### config.mk
export PLATFORM = ihp-sg13g2
export DESIGN_NAME = dac_parallel_delay_line
export DESIGN_NICKNAME = d
export VERILOG_FILES = /design/src/rtl/dac_parallel_delay_line.sv
export SDC_FILE = /design/constraint.sdc
export NUM_CORES = 1
export LEC_CHECK = 0
export ABC_CLOCK_PERIOD_IN_PS = 2100
export BUFFER_PORTS_ARGS = -buffer_cell sg13g2_buf_2
export CAP_MARGIN = 25
export CORE_UTILIZATION = 50
export DETAILED_ROUTE_END_ITERATION = 16
export GPL_ROUTABILITY_DRIVEN = 0
export PLACE_DENSITY_LB_ADDON = 0.1
export SYNTH_ARGS = -nofsm -noshare
export SYNTH_HDL_FRONTEND = slang
export SYNTH_SLANG_ARGS = --single-unit
### constraint.sdc
create_clock -name clk -period 2.1 [get_ports clk]
set_clock_uncertainty 0.1 [all_clocks]
set_input_delay 0.105 -clock clk [delete_from_list [all_inputs] [get_ports clk]]
set_output_delay 0.105 -clock clk [all_outputs]
set_load 0.005 [all_outputs]
### src/rtl/dac_parallel_delay_line.sv
// Frame-aligned programmable delay line feeding the DAC parallel port; latency is delay_active cycles (1..MAX_DELAY).
// No backpressure: hold freezes the whole pipe and discards input, and starved tap cycles are counted.
module dac_parallel_delay_line #(
    parameter int WIDTH     = 30,
    parameter int FRAME_BIT = 29,
    parameter int MAX_DELAY = 8,
    parameter int DSEL_W    = 4,
    parameter int CNT_W     = 16
) (
    input  logic              clk,
    input  logic              reset_n,
    input  logic [WIDTH-1:0]  parallel_in,
    input  logic              in_valid,
    input  logic              hold,
    input  logic [DSEL_W-1:0] delay_sel,
    input  logic              delay_load,
    input  logic              count_clear,
    output logic [WIDTH-1:0]  parallel_out,
    output logic              out_valid,
    output logic [DSEL_W-1:0] delay_active,
    output logic              delay_pending,
    output logic [CNT_W-1:0]  underflow_count
);

    typedef struct packed {
        logic             vld;
        logic [WIDTH-1:0] dat;
    } stage_t;

    stage_t [MAX_DELAY:1] stage_q, stage_d;
    stage_t               tap;

    logic [DSEL_W-1:0] delay_active_q, delay_active_d;
    logic [DSEL_W-1:0] delay_pend_val_q, delay_pend_val_d;
    logic              delay_pending_q, delay_pending_d;
    logic [CNT_W-1:0]  underflow_count_q, underflow_count_d;
    logic              running_q, running_d;
    logic              switch_evt;

    function automatic logic [DSEL_W-1:0] clamp_sel(input logic [DSEL_W-1:0] sel);
        if (sel == '0) begin
            return DSEL_W'(1);
        end
        if (sel > DSEL_W'(MAX_DELAY)) begin
            return DSEL_W'(MAX_DELAY);
        end
        return sel;
    endfunction

    // Tap mux reads only stage flops, so outputs carry no input-to-output path.
    always_comb begin
        tap = '0;
        for (int k = 1; k <= MAX_DELAY; k++) begin
            if (delay_active_q == DSEL_W'(k)) begin
                tap = stage_q[k];
            end
        end
    end

    always_comb begin
        stage_d = stage_q;
        if (!hold) begin
            stage_d[1] = {in_valid, parallel_in};
            for (int k = 2; k <= MAX_DELAY; k++) begin
                stage_d[k] = stage_q[k-1];
            end
        end
    end

    assign switch_evt = delay_pending_q & ~hold & in_valid & parallel_in[FRAME_BIT];

    // A load on the switch edge re-arms pending with the new value after the old one is applied.
    always_comb begin
        delay_active_d   = delay_active_q;
        delay_pend_val_d = delay_pend_val_q;
        delay_pending_d  = delay_pending_q;
        if (switch_evt) begin
            delay_active_d  = delay_pend_val_q;
            delay_pending_d = 1'b0;
        end
        if (delay_load) begin
            delay_pend_val_d = clamp_sel(delay_sel);
            delay_pending_d  = 1'b1;
        end
    end

    always_comb begin
        underflow_count_d = underflow_count_q;
        running_d         = running_q;
        if (count_clear) begin
            underflow_count_d = '0;
            running_d         = 1'b0;
        end else if (!hold) begin
            if (tap.vld) begin
                running_d = 1'b1;
            end else if (running_q && (underflow_count_q != '1)) begin
                underflow_count_d = underflow_count_q + CNT_W'(1);
            end
        end
    end

    always_ff @(posedge clk) begin
        if (!reset_n) begin
            stage_q           <= '0;
            delay_active_q    <= DSEL_W'(1);
            delay_pend_val_q  <= DSEL_W'(1);
            delay_pending_q   <= 1'b0;
            underflow_count_q <= '0;
            running_q         <= 1'b0;
        end else begin
            stage_q           <= stage_d;
            delay_active_q    <= delay_active_d;
            delay_pend_val_q  <= delay_pend_val_d;
            delay_pending_q   <= delay_pending_d;
            underflow_count_q <= underflow_count_d;
            running_q         <= running_d;
        end
    end

    assign parallel_out    = tap.vld ? tap.dat : '0;
    assign out_valid       = tap.vld;
    assign delay_active    = delay_active_q;
    assign delay_pending   = delay_pending_q;
    assign underflow_count = underflow_count_q;

endmodule

# Yosys cells after proc, flatten, opt, wreduce, memory -nomap -nowiden
# Index checks and enable logic that the tools add are counted.
[classes] addsub=1 order_cmp=1 mux=20 eq_ne=9 reduce_logical=6 bitwise=6
[op_table] op="31-bit 2-to-1 mux" count=8
[op_table] op="30-bit 2-to-1 mux" count=1
[op_table] op="16-bit by 1-bit adder with 16-bit output (second input constant)" count=1
[op_table] op="4-bit by 3-bit equality test with 1-bit output (second input constant)" count=4
[op_table] op="4-bit 2-to-1 mux" count=4
[op_table] op="16-bit inequality test (second input constant)" count=1
[op_table] op="4-bit by 2-bit equality test with 1-bit output (second input constant)" count=2
[op_table] op="1-bit 2-to-1 mux" count=7
[op_table] op="4-bit by 1-bit equality test with 1-bit output (second input constant)" count=1
[op_table] op="4-bit equality test (second input constant)" count=1
[op_table] op="4-bit greater-than comparator (second input constant)" count=1
[op_table] op="4-bit zero test" count=1
[op_table] op="1-bit AND" count=3
[op_table] op="1-bit NOT" count=3
[op_table] op="3-bit AND reduction" count=1
[op_table] op="2-bit AND reduction" count=1
[op_table] op="2-bit nonzero test" count=1
[op_table] op="2-bit OR reduction" count=1
[op_table] op="1-bit logical AND" count=1
[totals] input_bits=40 output_inout_bits=52 regBits=274 elab_cells=64

# Logic depth before layout (Yosys ltp)
# Gate-level depths: netlist of run 1.
[logic_depth] ltp_word=11 depth_mapped=9 mapped_depth_nobuf=6

# Least setup slack after synthesis of run 1
# OpenSTA, ideal clock, no wires.
[synth_path] path_kind="register to register" from="register delay_active_q[2], in the netlist delay_active[2]" to="register underflow_count_q[5], in the netlist underflow_count[5]" arrival_ps=1120 period_less_slack_ps=1341 setup_time_ps=122 path_slack_ps=759 path_stages_with_launch=10 path_buffers=3 required_ps=1878 path_cell_list="dfrbpq_1 > buf_8 > mux2_1 > nand3b_1 > nand4_1 > buf_4 > nand3b_1 > buf_2 > nor3_2 > mux2_1"
[synth_via] elab_chain_cells=11 word_cells_on_any_way=18 cone_classes="eq/ne: 8; mux: 8; bitwise: 1; reduce/logical: 1"
[synth_rtl] element="from (decl)" line="33" source="logic [DSEL_W-1:0] delay_active_q, delay_active_d;"
[synth_rtl] element="from (signal assigned)" line="112" source="delay_active_q <= delay_active_d;"
[synth_rtl] element="4-bit by 1-bit equality test with 1-bit output" line="54" source="if (delay_active_q == DSEL_W'(k)) begin"
[synth_rtl] element="31-bit 2-to-1 mux (7 in a row)" line="54"
[synth_rtl] element="31-bit 2-to-1 mux (*)" line="54"
[synth_rtl] element="1-bit NOT (no source line) (*)"
[synth_rtl] element="3-bit AND reduction (no source line) (*)"
[synth_rtl] element="to (signal assigned)" line="115" source="underflow_count_q <= underflow_count_d;"
[synth_rtl] element="to (decl)" line="36" source="logic [CNT_W-1:0] underflow_count_q, underflow_count_d;"
# Every way passes the cells marked *; elsewhere a longest branch is shown, timed or not.
# A chain may end at the register's enable or synchronous reset.

# Worst setup path in the final report of run 1
[layout_path] from="register delay_active_q[3], in the netlist delay_active[3]" to="output port parallel_out[27]"
[layout_via] elab_chain_cells=10 word_cells_on_any_way=17 cone_classes="eq/ne: 8; mux: 9"
[layout_rtl] element="4-bit by 1-bit equality test with 1-bit output" line="54"
[layout_rtl] element="31-bit 2-to-1 mux (7 in a row)" line="54"
[layout_rtl] element="31-bit 2-to-1 mux (*)" line="54"
[layout_rtl] element="30-bit 2-to-1 mux (*)" line="120" source="assign parallel_out = tap.vld ? tap.dat : '0;"
[layout_rtl] element="to (decl)" line="18" source="output logic [WIDTH-1:0] parallel_out,"
# Marks and branches as above.

==> run summary, run 1 <==
==========================================================================================
Run status .................................................................. finished, final reports clean
Slowest CP cell ............................................................. sg13g2_and3_2
Cell seen most often among critical-path stages ............................. sg13g2_buf_1
Count of buffers inserted at the top-level ports ............................           91
Clock sink count ............................................................          274
Signed area change from the synthesized netlist to the final layout .........        23.8%
Maximum number of pins on one net before global-route repair ................            9
Antenna-violating nets left .................................................            0
Required time worst endpoint ................................................      1.89 ns
Share of the clock period used by the worst path after layout ...............        91.6%
Internal cell power .........................................................      10.6 mW
Die area ....................................................................   65300 um^2
Type of the worst min-delay path ............................................ flop to flop
Synth top area cells ........................................................ sg13g2_dfrbpq_1, sg13g2_mux2_1, sg13g2_and2_1
Post-Route Setup TNS ........................................................         0 ns
Unrepaired setup endpoints after global routing .............................           no
Delay-heaviest family, CP ................................................... simple AND/OR/NAND/NOR gates
Most used cells in the layout excluding fill and tap cells .................. sg13g2_and2_1, sg13g2_dfrbpq_1, sg13g2_tiehi, sg13g2_mux2_1, sg13g2_a22oi_1
First-iteration detailed-routing DRC count ..................................          458
Pre-CTS setup slack .........................................................     0.341 ns
Number of placement rows ....................................................           57
Total track usage ...........................................................        8.87%
Critical path startpoint category ...........................................         flop
Transition time of the tightest slew-check pin ..............................     0.423 ns
Crit path largest cell delay ................................................      0.28 ns
Final Max Slew Viols ........................................................            0
Pre-Repair DR Iteration Count ...............................................            5
Relative max-transition margin ..............................................        83.1%
Clk buf depth ...............................................................            3
Core region area ............................................................   47400 um^2
Count of pins on the block boundary .........................................           92
Insertion delay to the later sink of the worst-skew pair ....................      0.31 ns
Proportion of power drawn by flip-flops and latches .........................        57.8%
Vias in the first global route ..............................................        10100
Share of final-layout standard cells stronger than drive strength 1 .........        10.1%
Leak pwr ....................................................................      1270 nW
Routed vias .................................................................         9467
Overflow left after global routing ..........................................            0
TritonCTS buffer count ......................................................           44
Biggest area consumer among synthesized cells ............................... sg13g2_dfrbpq_1
Average detailed-routed wire length per instance ............................      26.2 um
Share of the synthesized area in the top cell type ..........................        55.2%
CTS root buffer ............................................................. sg13g2_buf_8
Cells along the critical path ............................................... buf_1 > nor2b_2 > and3_2 > buf_1 > a22oi_1 > nand4_1 > and2_1 > buf_2
Clock H-tree levels .........................................................            3
Fin nets ....................................................................         1718
Warnings, synthesis .........................................................            1
Switching fraction of total power ...........................................        15.1%
Routed wire length ..........................................................     44100 um
Post-synthesis cell area ....................................................   24300 um^2
Residual DRC ................................................................            0
TritonCTS clock tree ........................................................        built
Max-cap viol count ..........................................................            0
Setup violators final .......................................................            0
DP Wirelength ...............................................................     31800 um
X dimension of the die ......................................................       255 um
Worst path arrival time .....................................................      1.72 ns
First-pass GRT wire length ..................................................     69000 um
Clock network power share ...................................................        38.0%
Register bit count reported by yosys ........................................          274
Pwr/cell area ...............................................................  414 nW/um^2
Number of library cell types mapped by synthesis ............................           32
Number of vias per cell .....................................................         5.63
Peak fanout along the critical path .........................................            8
Critical setup path kind .................................................... flop to output pin
Peak supply drop ............................................................      4750 uV
Count of filler cells inserted in the layout ................................         2307
Worst-case hold slack .......................................................     0.192 ns
Effective utilization at floorplan ..........................................        51.3%
Highest attainable clock frequency ..........................................      520 MHz
Die Y-Extent ................................................................       255 um
Net switching power figure ..................................................      1.88 mW
Endpoints failing hold ......................................................            0
Number of tap instances .....................................................            0
Cell count after synthesis ..................................................         1192
Ant diodes ..................................................................            0
Leading cell type in the layout, fill and taps excluded ..................... sg13g2_and2_1
Combinational power share ...................................................         4.2%
Worst path setup slack after routing ........................................     0.177 ns
Post-synthesis area per instance ............................................    20.4 um^2
Final critical delay including setup and external delays ....................      1.92 ns
Number of antenna violations at the first check in global routing ...........            0
Seq/Total Area, Yosys .......................................................        55.2%
Crit path buf inv count .....................................................            3
Clock edge transition at the registers on the reported setup and hold paths .      0.03 ns
Critical path capture point type ............................................   output pin
Leading register cell type out of synthesis ................................. sg13g2_dfrbpq_1
Number of max-fanout violations in the final report .........................            0
==========================================================================================
worst register-to-register path: cells and delay by family, from the launching register on:
family,cells,stage delay [ns]
and+or+nand+nor,5,0.61
buffers and inverters,2,0.37
DFF,1,0.22
muxes,1,0.16
synthesized netlist by cell type (8+ instances only):
master / number
sg13g2_and2_1: 289
sg13g2_dfrbpq_1: 274
sg13g2_mux2_1: 257
sg13g2_a22oi_1: 124
sg13g2_buf_1: 87
sg13g2_nand4_1: 40
sg13g2_nor2_1: 24
sg13g2_inv_1: 13
sg13g2_buf_2: 8
kinds of logic after synthesis:
| group | count (synthesis) | share of synthesized area [%] |
|---|---|---|
| AOI/OAI and AO/OA | 138 | 6.08 |
| xor gates and xnor gates | 7 | 0.418 |
| buffers and inverters | 112 | 3.50 |
| DFF | 274 | 55.2 |
| muxes | 257 | 19.2 |
| other | 1 | 0.0299 |
| and+or+nand+nor | 403 | 15.5 |
final timing paths:
| kind | start | to | depth (start not counted) | slack [ns] |
|---|---|---|---|---|
| max | delay_active[3]$_SDFFE_PN0P_ | parallel_out[27] | 8 | 0.18 |
| min | running_q$_SDFFE_PP0P_ | running_q$_SDFFE_PP0P_ | 2 | 0.19 |
| max reg2reg | delay_active[3]$_SDFFE_PN0P_ | underflow_count[2]$_SDFFE_PP0P_ | 8 | 0.52 |
| min reg2reg | running_q$_SDFFE_PP0P_ | running_q$_SDFFE_PP0P_ | 2 | 0.19 |
sequential cells by signal, summed over array words and instances (netlist names):
signal            count
stage_q             248
underflow_count      16
delay_active          4
delay_pend_val_q      4
delay_pending         1
running_q             1
what timing repair did:
| action | in CTS | in global routing |
|---|---|---|
| hold endpoints to repair | 37 | 0 |
| hold buffers | 41 | 0 |
| gates resized for setup | 1 | 9 |
| endpoints found under the setup margin | 4 | 30 |
| pin swaps | 0 | 0 |
| setup buffers | 0 | 0 |
layer usage:
layer,routed length [um],global-route usage [%]
Metal5,0,0
Metal4,795,0.0597
Metal3,19600,14.3
Metal2,23700,21.9
cell type report:
cell class                      instances  area, um^2  share of cell area [%]
Sequential cell                       274       13400                    44.6
Multi-Input combinational cell        805       10000                    33.3
Timing Repair Buffer                  266        2500                    8.32
Clock buffer                           50        2070                    6.89
Tie cell                              274        1990                    6.61
Inverter                               13        72.6                   0.241
stage by stage:
stage | total power [mW] | area [um^2] | instances | util (%)
2_1_floorplan | 7.59 | 26300 | 1465 | -
3_3_place_gp | 7.72 | 27300 | 1591 | 57.7
3_5_place_dp | 7.73 | 27300 | 1591 | 57.7
4_1_cts | 12.5 | 30100 | 1682 | 63.5
5_1_grt | 12.7 | 30100 | 1682 | 63.5
6_report | 12.4 | 30100 | 1682 | 63.5
power by group through the flow:
stage	sequential (mW)	combinational [mW]	clock, mW
2_1_floorplan	7.24	0.355	0
3_3_place_gp	7.26	0.465	0
3_5_place_dp	7.26	0.469	0
4_1_cts	7.20	0.519	4.77
5_1_grt	7.20	0.577	4.97
6_report	7.20	0.523	4.73
(Power assumes the default switching activity.)
==> run 2, diff against run 1 <==
Settings changed: PLACE_DENSITY set to 0.75, PLACE_DENSITY_LB_ADDON 0.1 to unset.
==> run summary, run 2 (synthesis results as in run 1) <==
==========================================================================================
Core region area ............................................................   47400 um^2   unchanged
Cell total after placement ..................................................         1596   +0.31%
Count of filler cells inserted in the layout ................................         2283   -1.0%
Signed area change from the synthesized netlist to the final layout .........        23.9%   about the same
Setup violators final .......................................................            0   unchanged
Insertion delay to the later sink of the worst-skew pair ....................      0.31 ns   about the same
Final Max Slew Viols ........................................................            0   unchanged
Slowest CP cell ............................................................. sg13g2_dfrbpq_1
X dimension of the die ......................................................       255 um   unchanged
Setup Buffers After CTS .....................................................            0   unchanged
Leading cell type in the layout, fill and taps excluded ..................... sg13g2_and2_1
Pwr/cell area ...............................................................  412 nW/um^2   -0.33%
Number of flip-flops in the largest register ................................          248   unchanged
Type of the worst min-delay path ............................................ input port to flop
Unrepaired setup endpoints after global routing .............................           no
Routed wl Metal4 ............................................................       991 um   +25%
Total track usage ...........................................................        8.86%   -0.013 points
Internal cell power .........................................................      10.6 mW   about the same
Global routing Metal3 resource utilization ..................................        13.7%   -0.64 points
Clock edge transition at the registers on the reported setup and hold paths .      0.03 ns   about the same
DP Wirelength ...............................................................     32400 um   +2.1%
Share of final-layout standard cells stronger than drive strength 1 .........        9.96%   -0.14 points
Clock H-tree levels .........................................................            3   unchanged
Clk buf depth ...............................................................            3   unchanged
CTS root buffer ............................................................. sg13g2_buf_8
Proportion of power drawn by flip-flops and latches .........................        58.0%   +0.2 points
Number of vias per cell .....................................................         5.71   +1.4%
Routed vias .................................................................         9625   +1.7%
Count of buffers inserted at the top-level ports ............................           91   unchanged
Combinational power share ...................................................         4.2%   about the same
Number of tap instances .....................................................            0   unchanged
Number of placement rows ....................................................           57   unchanged
Residual DRC ................................................................            0   unchanged
Crit path buf inv count .....................................................            5   +2
Count of pins on the block boundary .........................................           92   unchanged
TritonCTS clock tree ........................................................        built
Vias in the first global route ..............................................        10200   +0.90%
Clock sink count ............................................................          274   unchanged
Metal3 Wirelength ...........................................................     18700 um   -4.5%
Number of cells in the finished layout apart from fillers ...................         1686   +0.24%
Crit path largest cell delay ................................................      0.25 ns   -0.03 ns
Delay-heaviest family, CP ................................................... buffers and inverters
Pre-Repair DR Iteration Count ...............................................            4   -1
Metal2 Resource Use GR ......................................................        22.6%   +0.68 points
Die Y-Extent ................................................................       255 um   unchanged
Effective utilization at floorplan ..........................................        51.3%   unchanged
Peak fanout along the critical path .........................................            8   unchanged
Final critical delay including setup and external delays ....................      1.97 ns   +0.0503 ns
Routed wire length ..........................................................     43800 um   -0.70%
Average detailed-routed wire length per instance ............................      26.0 um   -0.93%
Run status .................................................................. finished, final reports clean
Die area ....................................................................   65300 um^2   unchanged
Post-Route Setup TNS ........................................................         0 ns   unchanged
Ant diodes ..................................................................            0   unchanged
Transition time of the tightest slew-check pin ..............................     0.449 ns   +0.0258 ns
Area used by sequential logic in the layout .................................   13400 um^2   unchanged
Critical path capture point type ............................................   output pin
Required time worst endpoint ................................................      1.89 ns   about the same
Most used cells in the layout excluding fill and tap cells .................. sg13g2_and2_1, sg13g2_dfrbpq_1, sg13g2_tiehi, sg13g2_mux2_1, sg13g2_a22oi_1
Max-cap viol count ..........................................................            0   unchanged
Antenna-violating nets left .................................................            0   unchanged
Net switching power figure ..................................................      1.85 mW   -1.6%
First-iteration detailed-routing DRC count ..................................          447   -2.4%
Worst-case hold slack .......................................................    0.0345 ns   -0.158 ns
TritonCTS buffer count ......................................................           44   unchanged
Cells along the critical path ............................................... inv_1 > nor4_1 > buf_2 > buf_2 > buf_1 > a22oi_1 > nand4_1 > and2_1 > buf_2
Most flop-heavy register ....................................................      stage_q
Highest attainable clock frequency ..........................................      507 MHz   -2.5%
Relative max-transition margin ..............................................        82.1%   -1.0 points
WL Metal2 ...................................................................     24100 um   +1.6%
First-pass GRT wire length ..................................................     69800 um   +1.1%
Pre-CTS setup slack .........................................................     0.362 ns   +0.0207 ns
Number of max-fanout violations in the final report .........................            0   unchanged
Critical setup path kind .................................................... flop to output pin
Most used routing layer .....................................................       Metal2
Endpoints failing hold ......................................................            0   unchanged
Overall power consumption ...................................................      12.4 mW   -0.25%
Global-route Metal4 utilization .............................................       0.126%   +0.066 points
Number of antenna violations at the first check in global routing ...........            0   unchanged
Maximum number of pins on one net before global-route repair ................            9   unchanged
Share of the clock period used by the worst path after layout ...............        94.0%   +2.4 points
Overflow left after global routing ..........................................            0   unchanged
Cell seen most often among critical-path stages ............................. sg13g2_buf_2
Leak pwr ....................................................................      1280 nW   +0.41%
Clock network power share ...................................................        37.8%   -0.2 points
Critical path startpoint category ...........................................         flop
Footprint of the multi-input gates ..........................................   10000 um^2   about the same
Switching fraction of total power ...........................................        14.9%   -0.21 points
Worst path setup slack after routing ........................................     0.126 ns   -0.0503 ns
Worst path arrival time .....................................................      1.77 ns   +0.05 ns
Fin nets ....................................................................         1722   +0.23%
Peak supply drop ............................................................      5090 uV   +7.1%
==========================================================================================
run 2: layer usage:
metal,part of all wire [%],up-vias
Metal2,55,4301
Metal5,0.030,-
Metal4,2.3,4
Metal1,-,5139
Metal3,43,181
run 2: layout make-up:
type	instances	area share (%)
inverters	13	0.235
multi-input cells	805	33.3
tie cells	274	6.61
flip-flops and latches	274	44.6
repair buffers	270	8.38
clock buffers	50	6.88
run 2: worst reg2reg max path, delay by kind of cell, from the launching register on:
| family | cells | stage delay, ns |
|---|---|---|
| simple gates | 4 | 0.65 |
| buf+inv | 2 | 0.41 |
| flops | 1 | 0.28 |
| compound gates | 1 | 0.12 |
run 2: power by group through the flow:
stage | Combinational (mW) | Clock, mW | Sequential, mW
final | 0.521 | 4.69 | 7.20
after global routing | 0.572 | 4.93 | 7.21
after CTS | 0.512 | 4.74 | 7.20
after detailed placement | 0.462 | 0 | 7.26
after global placement | 0.457 | 0 | 7.26
after floorplan | 0.355 | 0 | 7.24
run 2: path summary, 6_finish.rpt:
| path | start | to | slack (ns) | depth (start not counted) |
|---|---|---|---|---|
| worst max-delay path | delay_active[2]$_SDFFE_PN0P_ | parallel_out[24] | 0.13 | 9 |
| worst min-delay path | reset_n | stage_q[103]$_SDFFE_PN0N_ | 0.03 | 3 |
| worst max register to register | delay_active[1]$_SDFFE_PN0P_ | underflow_count[12]$_SDFFE_PP0P_ | 0.42 | 7 |
| worst min register to register | running_q$_SDFFE_PP0P_ | running_q$_SDFFE_PP0P_ | 0.19 | 2 |
run 2: repair_timing:
item                                   in CTS  in global routing
resized for setup                           0                 10
setup endpoints to repair                   0                 23
endpoints found under the hold margin      41                  0
hold buffers                               40                  0
run 2: stage by stage:
stage                     area (um^2)  utilization (%)
after floorplan                 26300                -
after global placement          27400             57.8
after detailed placement        27400             57.8
after CTS                       30100             63.5
after global routing            30100             63.6
final                           30100             63.6
==> run 3, diff against run 2 <==
Settings changed: CORE_UTILIZATION 50 to 51, PLACE_DENSITY 0.75 to 0.76.
==> run summary, run 3 (synthesis results as in run 1) <==
==========================================================================================
Final Max Slew Viols ........................................................            0   unchanged
Slowest CP cell ............................................................. sg13g2_and3_2
Clock sink count ............................................................          274   unchanged
Final critical delay including setup and external delays ....................      1.98 ns   +0.00457 ns
Number of placement rows ....................................................           57   unchanged
Run status .................................................................. finished, final reports clean
Most flop-heavy register ....................................................      stage_q
Clock edge transition at the registers on the reported setup and hold paths .      0.03 ns   about the same
Cell seen most often among critical-path stages ............................. sg13g2_buf_1
Residual DRC ................................................................            0   unchanged
Pwr/cell area ...............................................................  413 nW/um^2   about the same
Ant diodes ..................................................................            0   unchanged
Setup violators final .......................................................            0   unchanged
DP Wirelength ...............................................................     31300 um   -3.6%
Reg-to-reg critical path startpoint ......................................... delay_active[1]$_SDFFE_PN0P_
Routed wire length ..........................................................     43200 um   -1.5%
Fin nets ....................................................................         1714   -0.46%
Setup slack of the worst register-to-register path ..........................      0.45 ns   +0.03 ns
Combinational power share ...................................................         4.2%   about the same
Highest attainable clock frequency ..........................................      506 MHz   -0.23%
Number of tap instances .....................................................            0   unchanged
Metal2 Resource Use GR ......................................................        22.3%   -0.25 points
Critical setup path kind .................................................... flop to output pin
Worst-case hold slack .......................................................    0.0321 ns   -0.00238 ns
Critical path capture point type ............................................   output pin
Type of the worst min-delay path ............................................ input port to flop
Worst path setup slack after routing ........................................     0.122 ns   -0.00458 ns
Required time worst endpoint ................................................      1.89 ns   about the same
Number of antenna violations at the first check in global routing ...........            0   unchanged
Hold path endpoint .......................................................... stage_q[21]$_SDFFE_PN0N_
Reg2reg path depth ..........................................................            8   +1
Total track usage ...........................................................        8.80%   -0.061 points
Overflow left after global routing ..........................................            0   unchanged
Clock H-tree levels .........................................................            3   unchanged
Crit path largest cell delay ................................................      0.25 ns   about the same
Hold path startpoint ........................................................ parallel_in[21]
Effective utilization at floorplan ..........................................        51.8%   +0.45 points
Routed vias .................................................................         9610   -0.16%
Transition time of the tightest slew-check pin ..............................     0.415 ns   -0.0338 ns
Antenna-violating nets left .................................................            0   unchanged
Insertion delay to the later sink of the worst-skew pair ....................      0.31 ns   about the same
Switching fraction of total power ...........................................        14.8%   -0.062 points
Peak fanout along the critical path .........................................            8   unchanged
Share of the clock period used by the worst path after layout ...............        94.2%   +0.22 points
Number of max-fanout violations in the final report .........................            0   unchanged
Leak pwr ....................................................................      1250 nW   -2.0%
Hold-critical path depth ....................................................            3   unchanged
TritonCTS clock tree ........................................................        built
Most used cells in the layout excluding fill and tap cells .................. sg13g2_and2_1, sg13g2_dfrbpq_1, sg13g2_tiehi, sg13g2_mux2_1, sg13g2_a22oi_1
Cells along the critical path ............................................... buf_1 > nor2_1 > and3_2 > buf_1 > a22oi_1 > nand4_1 > and2_1 > buf_2
Average detailed-routed wire length per instance ............................      25.7 um   -0.98%
Global routing Metal3 resource utilization ..................................        13.6%   -0.060 points
Pre-Repair DR Iteration Count ...............................................            5   +1
Clock network power share ...................................................        37.8%   about the same
Terminus of the critical flop-to-flop path .................................. underflow_count[10]$_SDFFE_PP0P_
Relative max-transition margin ..............................................        83.4%   +1.3 points
Leading cell type in the layout, fill and taps excluded ..................... sg13g2_and2_1
Proportion of power drawn by flip-flops and latches .........................        58.0%   about the same
Peak supply drop ............................................................      5700 uV   +12%
Share of final-layout standard cells stronger than drive strength 1 .........        11.0%   +1.0 points
Number of flip-flops in the largest register ................................          248   unchanged
Net switching power figure ..................................................      1.84 mW   -0.48%
First-pass GRT wire length ..................................................     68600 um   -1.8%
CTS root buffer ............................................................. sg13g2_buf_8
X dimension of the die ......................................................       253 um   -0.85%
Count of pins on the block boundary .........................................           92   unchanged
Internal cell power .........................................................      10.6 mW   about the same
Clk buf depth ...............................................................            3   unchanged
Maximum number of pins on one net before global-route repair ................            9   unchanged
Signed area change from the synthesized netlist to the final layout .........        23.8%
Pre-CTS setup slack .........................................................     0.277 ns   -0.0849 ns
Max-cap viol count ..........................................................            0   unchanged
TritonCTS buffer count ......................................................           44   unchanged
Die Y-Extent ................................................................       253 um   -0.85%
Vias in the first global route ..............................................        10200   -0.27%
Count of buffers inserted at the top-level ports ............................           91   unchanged
Most used routing layer .....................................................       Metal2
Die area ....................................................................   64200 um^2   -1.7%
First-iteration detailed-routing DRC count ..................................          525   +17%
Worst path arrival time .....................................................      1.77 ns   about the same
Critical path startpoint category ...........................................         flop
Core region area ............................................................   47000 um^2   -0.87%
Endpoints failing hold ......................................................            0   unchanged
Number of vias per cell .....................................................         5.73   +0.32%
Global-route Metal4 utilization .............................................       0.223%   +0.097 points
==========================================================================================
[run 3: cell types whose count changed in the layout (fill, tap and decap cells not counted)]
cell           delta
sg13g2_buf_1     -21
sg13g2_and3_1     -1
sg13g2_and2_2     +1
sg13g2_buf_2     +13
sg13g2_and3_2     +1
sg13g2_inv_1      -1
sg13g2_inv_2      +1
sg13g2_and2_1     -1
[run 3: how the worst max path moves through the flow]
stage | start | to | cells after the start
4_1_cts | delay_active[1]$_SDFFE_PN0P_ | parallel_out[4] | 9
2_1_floorplan | delay_active[2]$_SDFFE_PN0P_ | underflow_count[5]$_SDFFE_PP0P_ | 9
3_3_place_gp | delay_active[1]$_SDFFE_PN0P_ | parallel_out[8] | 9
5_1_grt | delay_active[1]$_SDFFE_PN0P_ | parallel_out[20] | 9
3_5_place_dp | delay_active[1]$_SDFFE_PN0P_ | parallel_out[8] | 9
6_report | delay_active[1]$_SDFFE_PN0P_ | parallel_out[19] | 8
[run 3: layer usage]
| layer | wire [um] | vias to the layer above |
|---|---|---|
| Metal1 | - | 5123 |
| Metal2 | 23700 | 4297 |
| Metal3 | 18400 | 190 |
| Metal4 | 1040 | 0 |
| Metal5 | 0 | - |
[run 3: power by group through the flow]
stage / Sequential [mW] / Combinational, mW / Clock (mW)
floorplan: 7.24 / 0.355 / 0
global placement: 7.26 / 0.457 / 0
detailed placement: 7.26 / 0.464 / 0
CTS: 7.20 / 0.513 / 4.74
global route: 7.20 / 0.572 / 4.93
finish: 7.20 / 0.523 / 4.68
[run 3: layout make-up]
type,instances,area (um^2)
clock buffer,50,2070
fill,2244,16900
inverter,13,72.6
multi-input combinational,805,10000
sequential,274,13400
tie,274,1990
timing repair buffer,262,2490
[run 3: stage by stage]
stage | setup TNS [ns] | std cells | power (mW) | instance area [um^2] | utilization [%]
floorplan | 0 | 1465 | 7.59 | 26300 | -
global placement | 0 | 1586 | 7.71 | 27300 | 58.1
detailed placement | 0 | 1586 | 7.72 | 27300 | 58.1
CTS | 0 | 1676 | 12.5 | 30000 | 63.9
global route | -0.0491 | 1678 | 12.7 | 30100 | 64.1
finish | 0 | 1678 | 12.4 | 30100 | 64.1
[run 3: repair_timing]
item | CTS | global route
setup buffers | 0 | 2
endpoints found under the hold margin | 38 | 0
gates resized for setup | 4 | 19
hold buffers | 40 | 0
setup endpoints to repair | 15 | 25
[run 3: critical path, delay by kind of cell, from the launching register on]
family	cells	cell delay [ns]
buffers and inverters	3	0.47
AO/OA/AOI/OAI	1	0.17
AND/OR/NAND/NOR	4	0.60
flip-flops	1	0.23
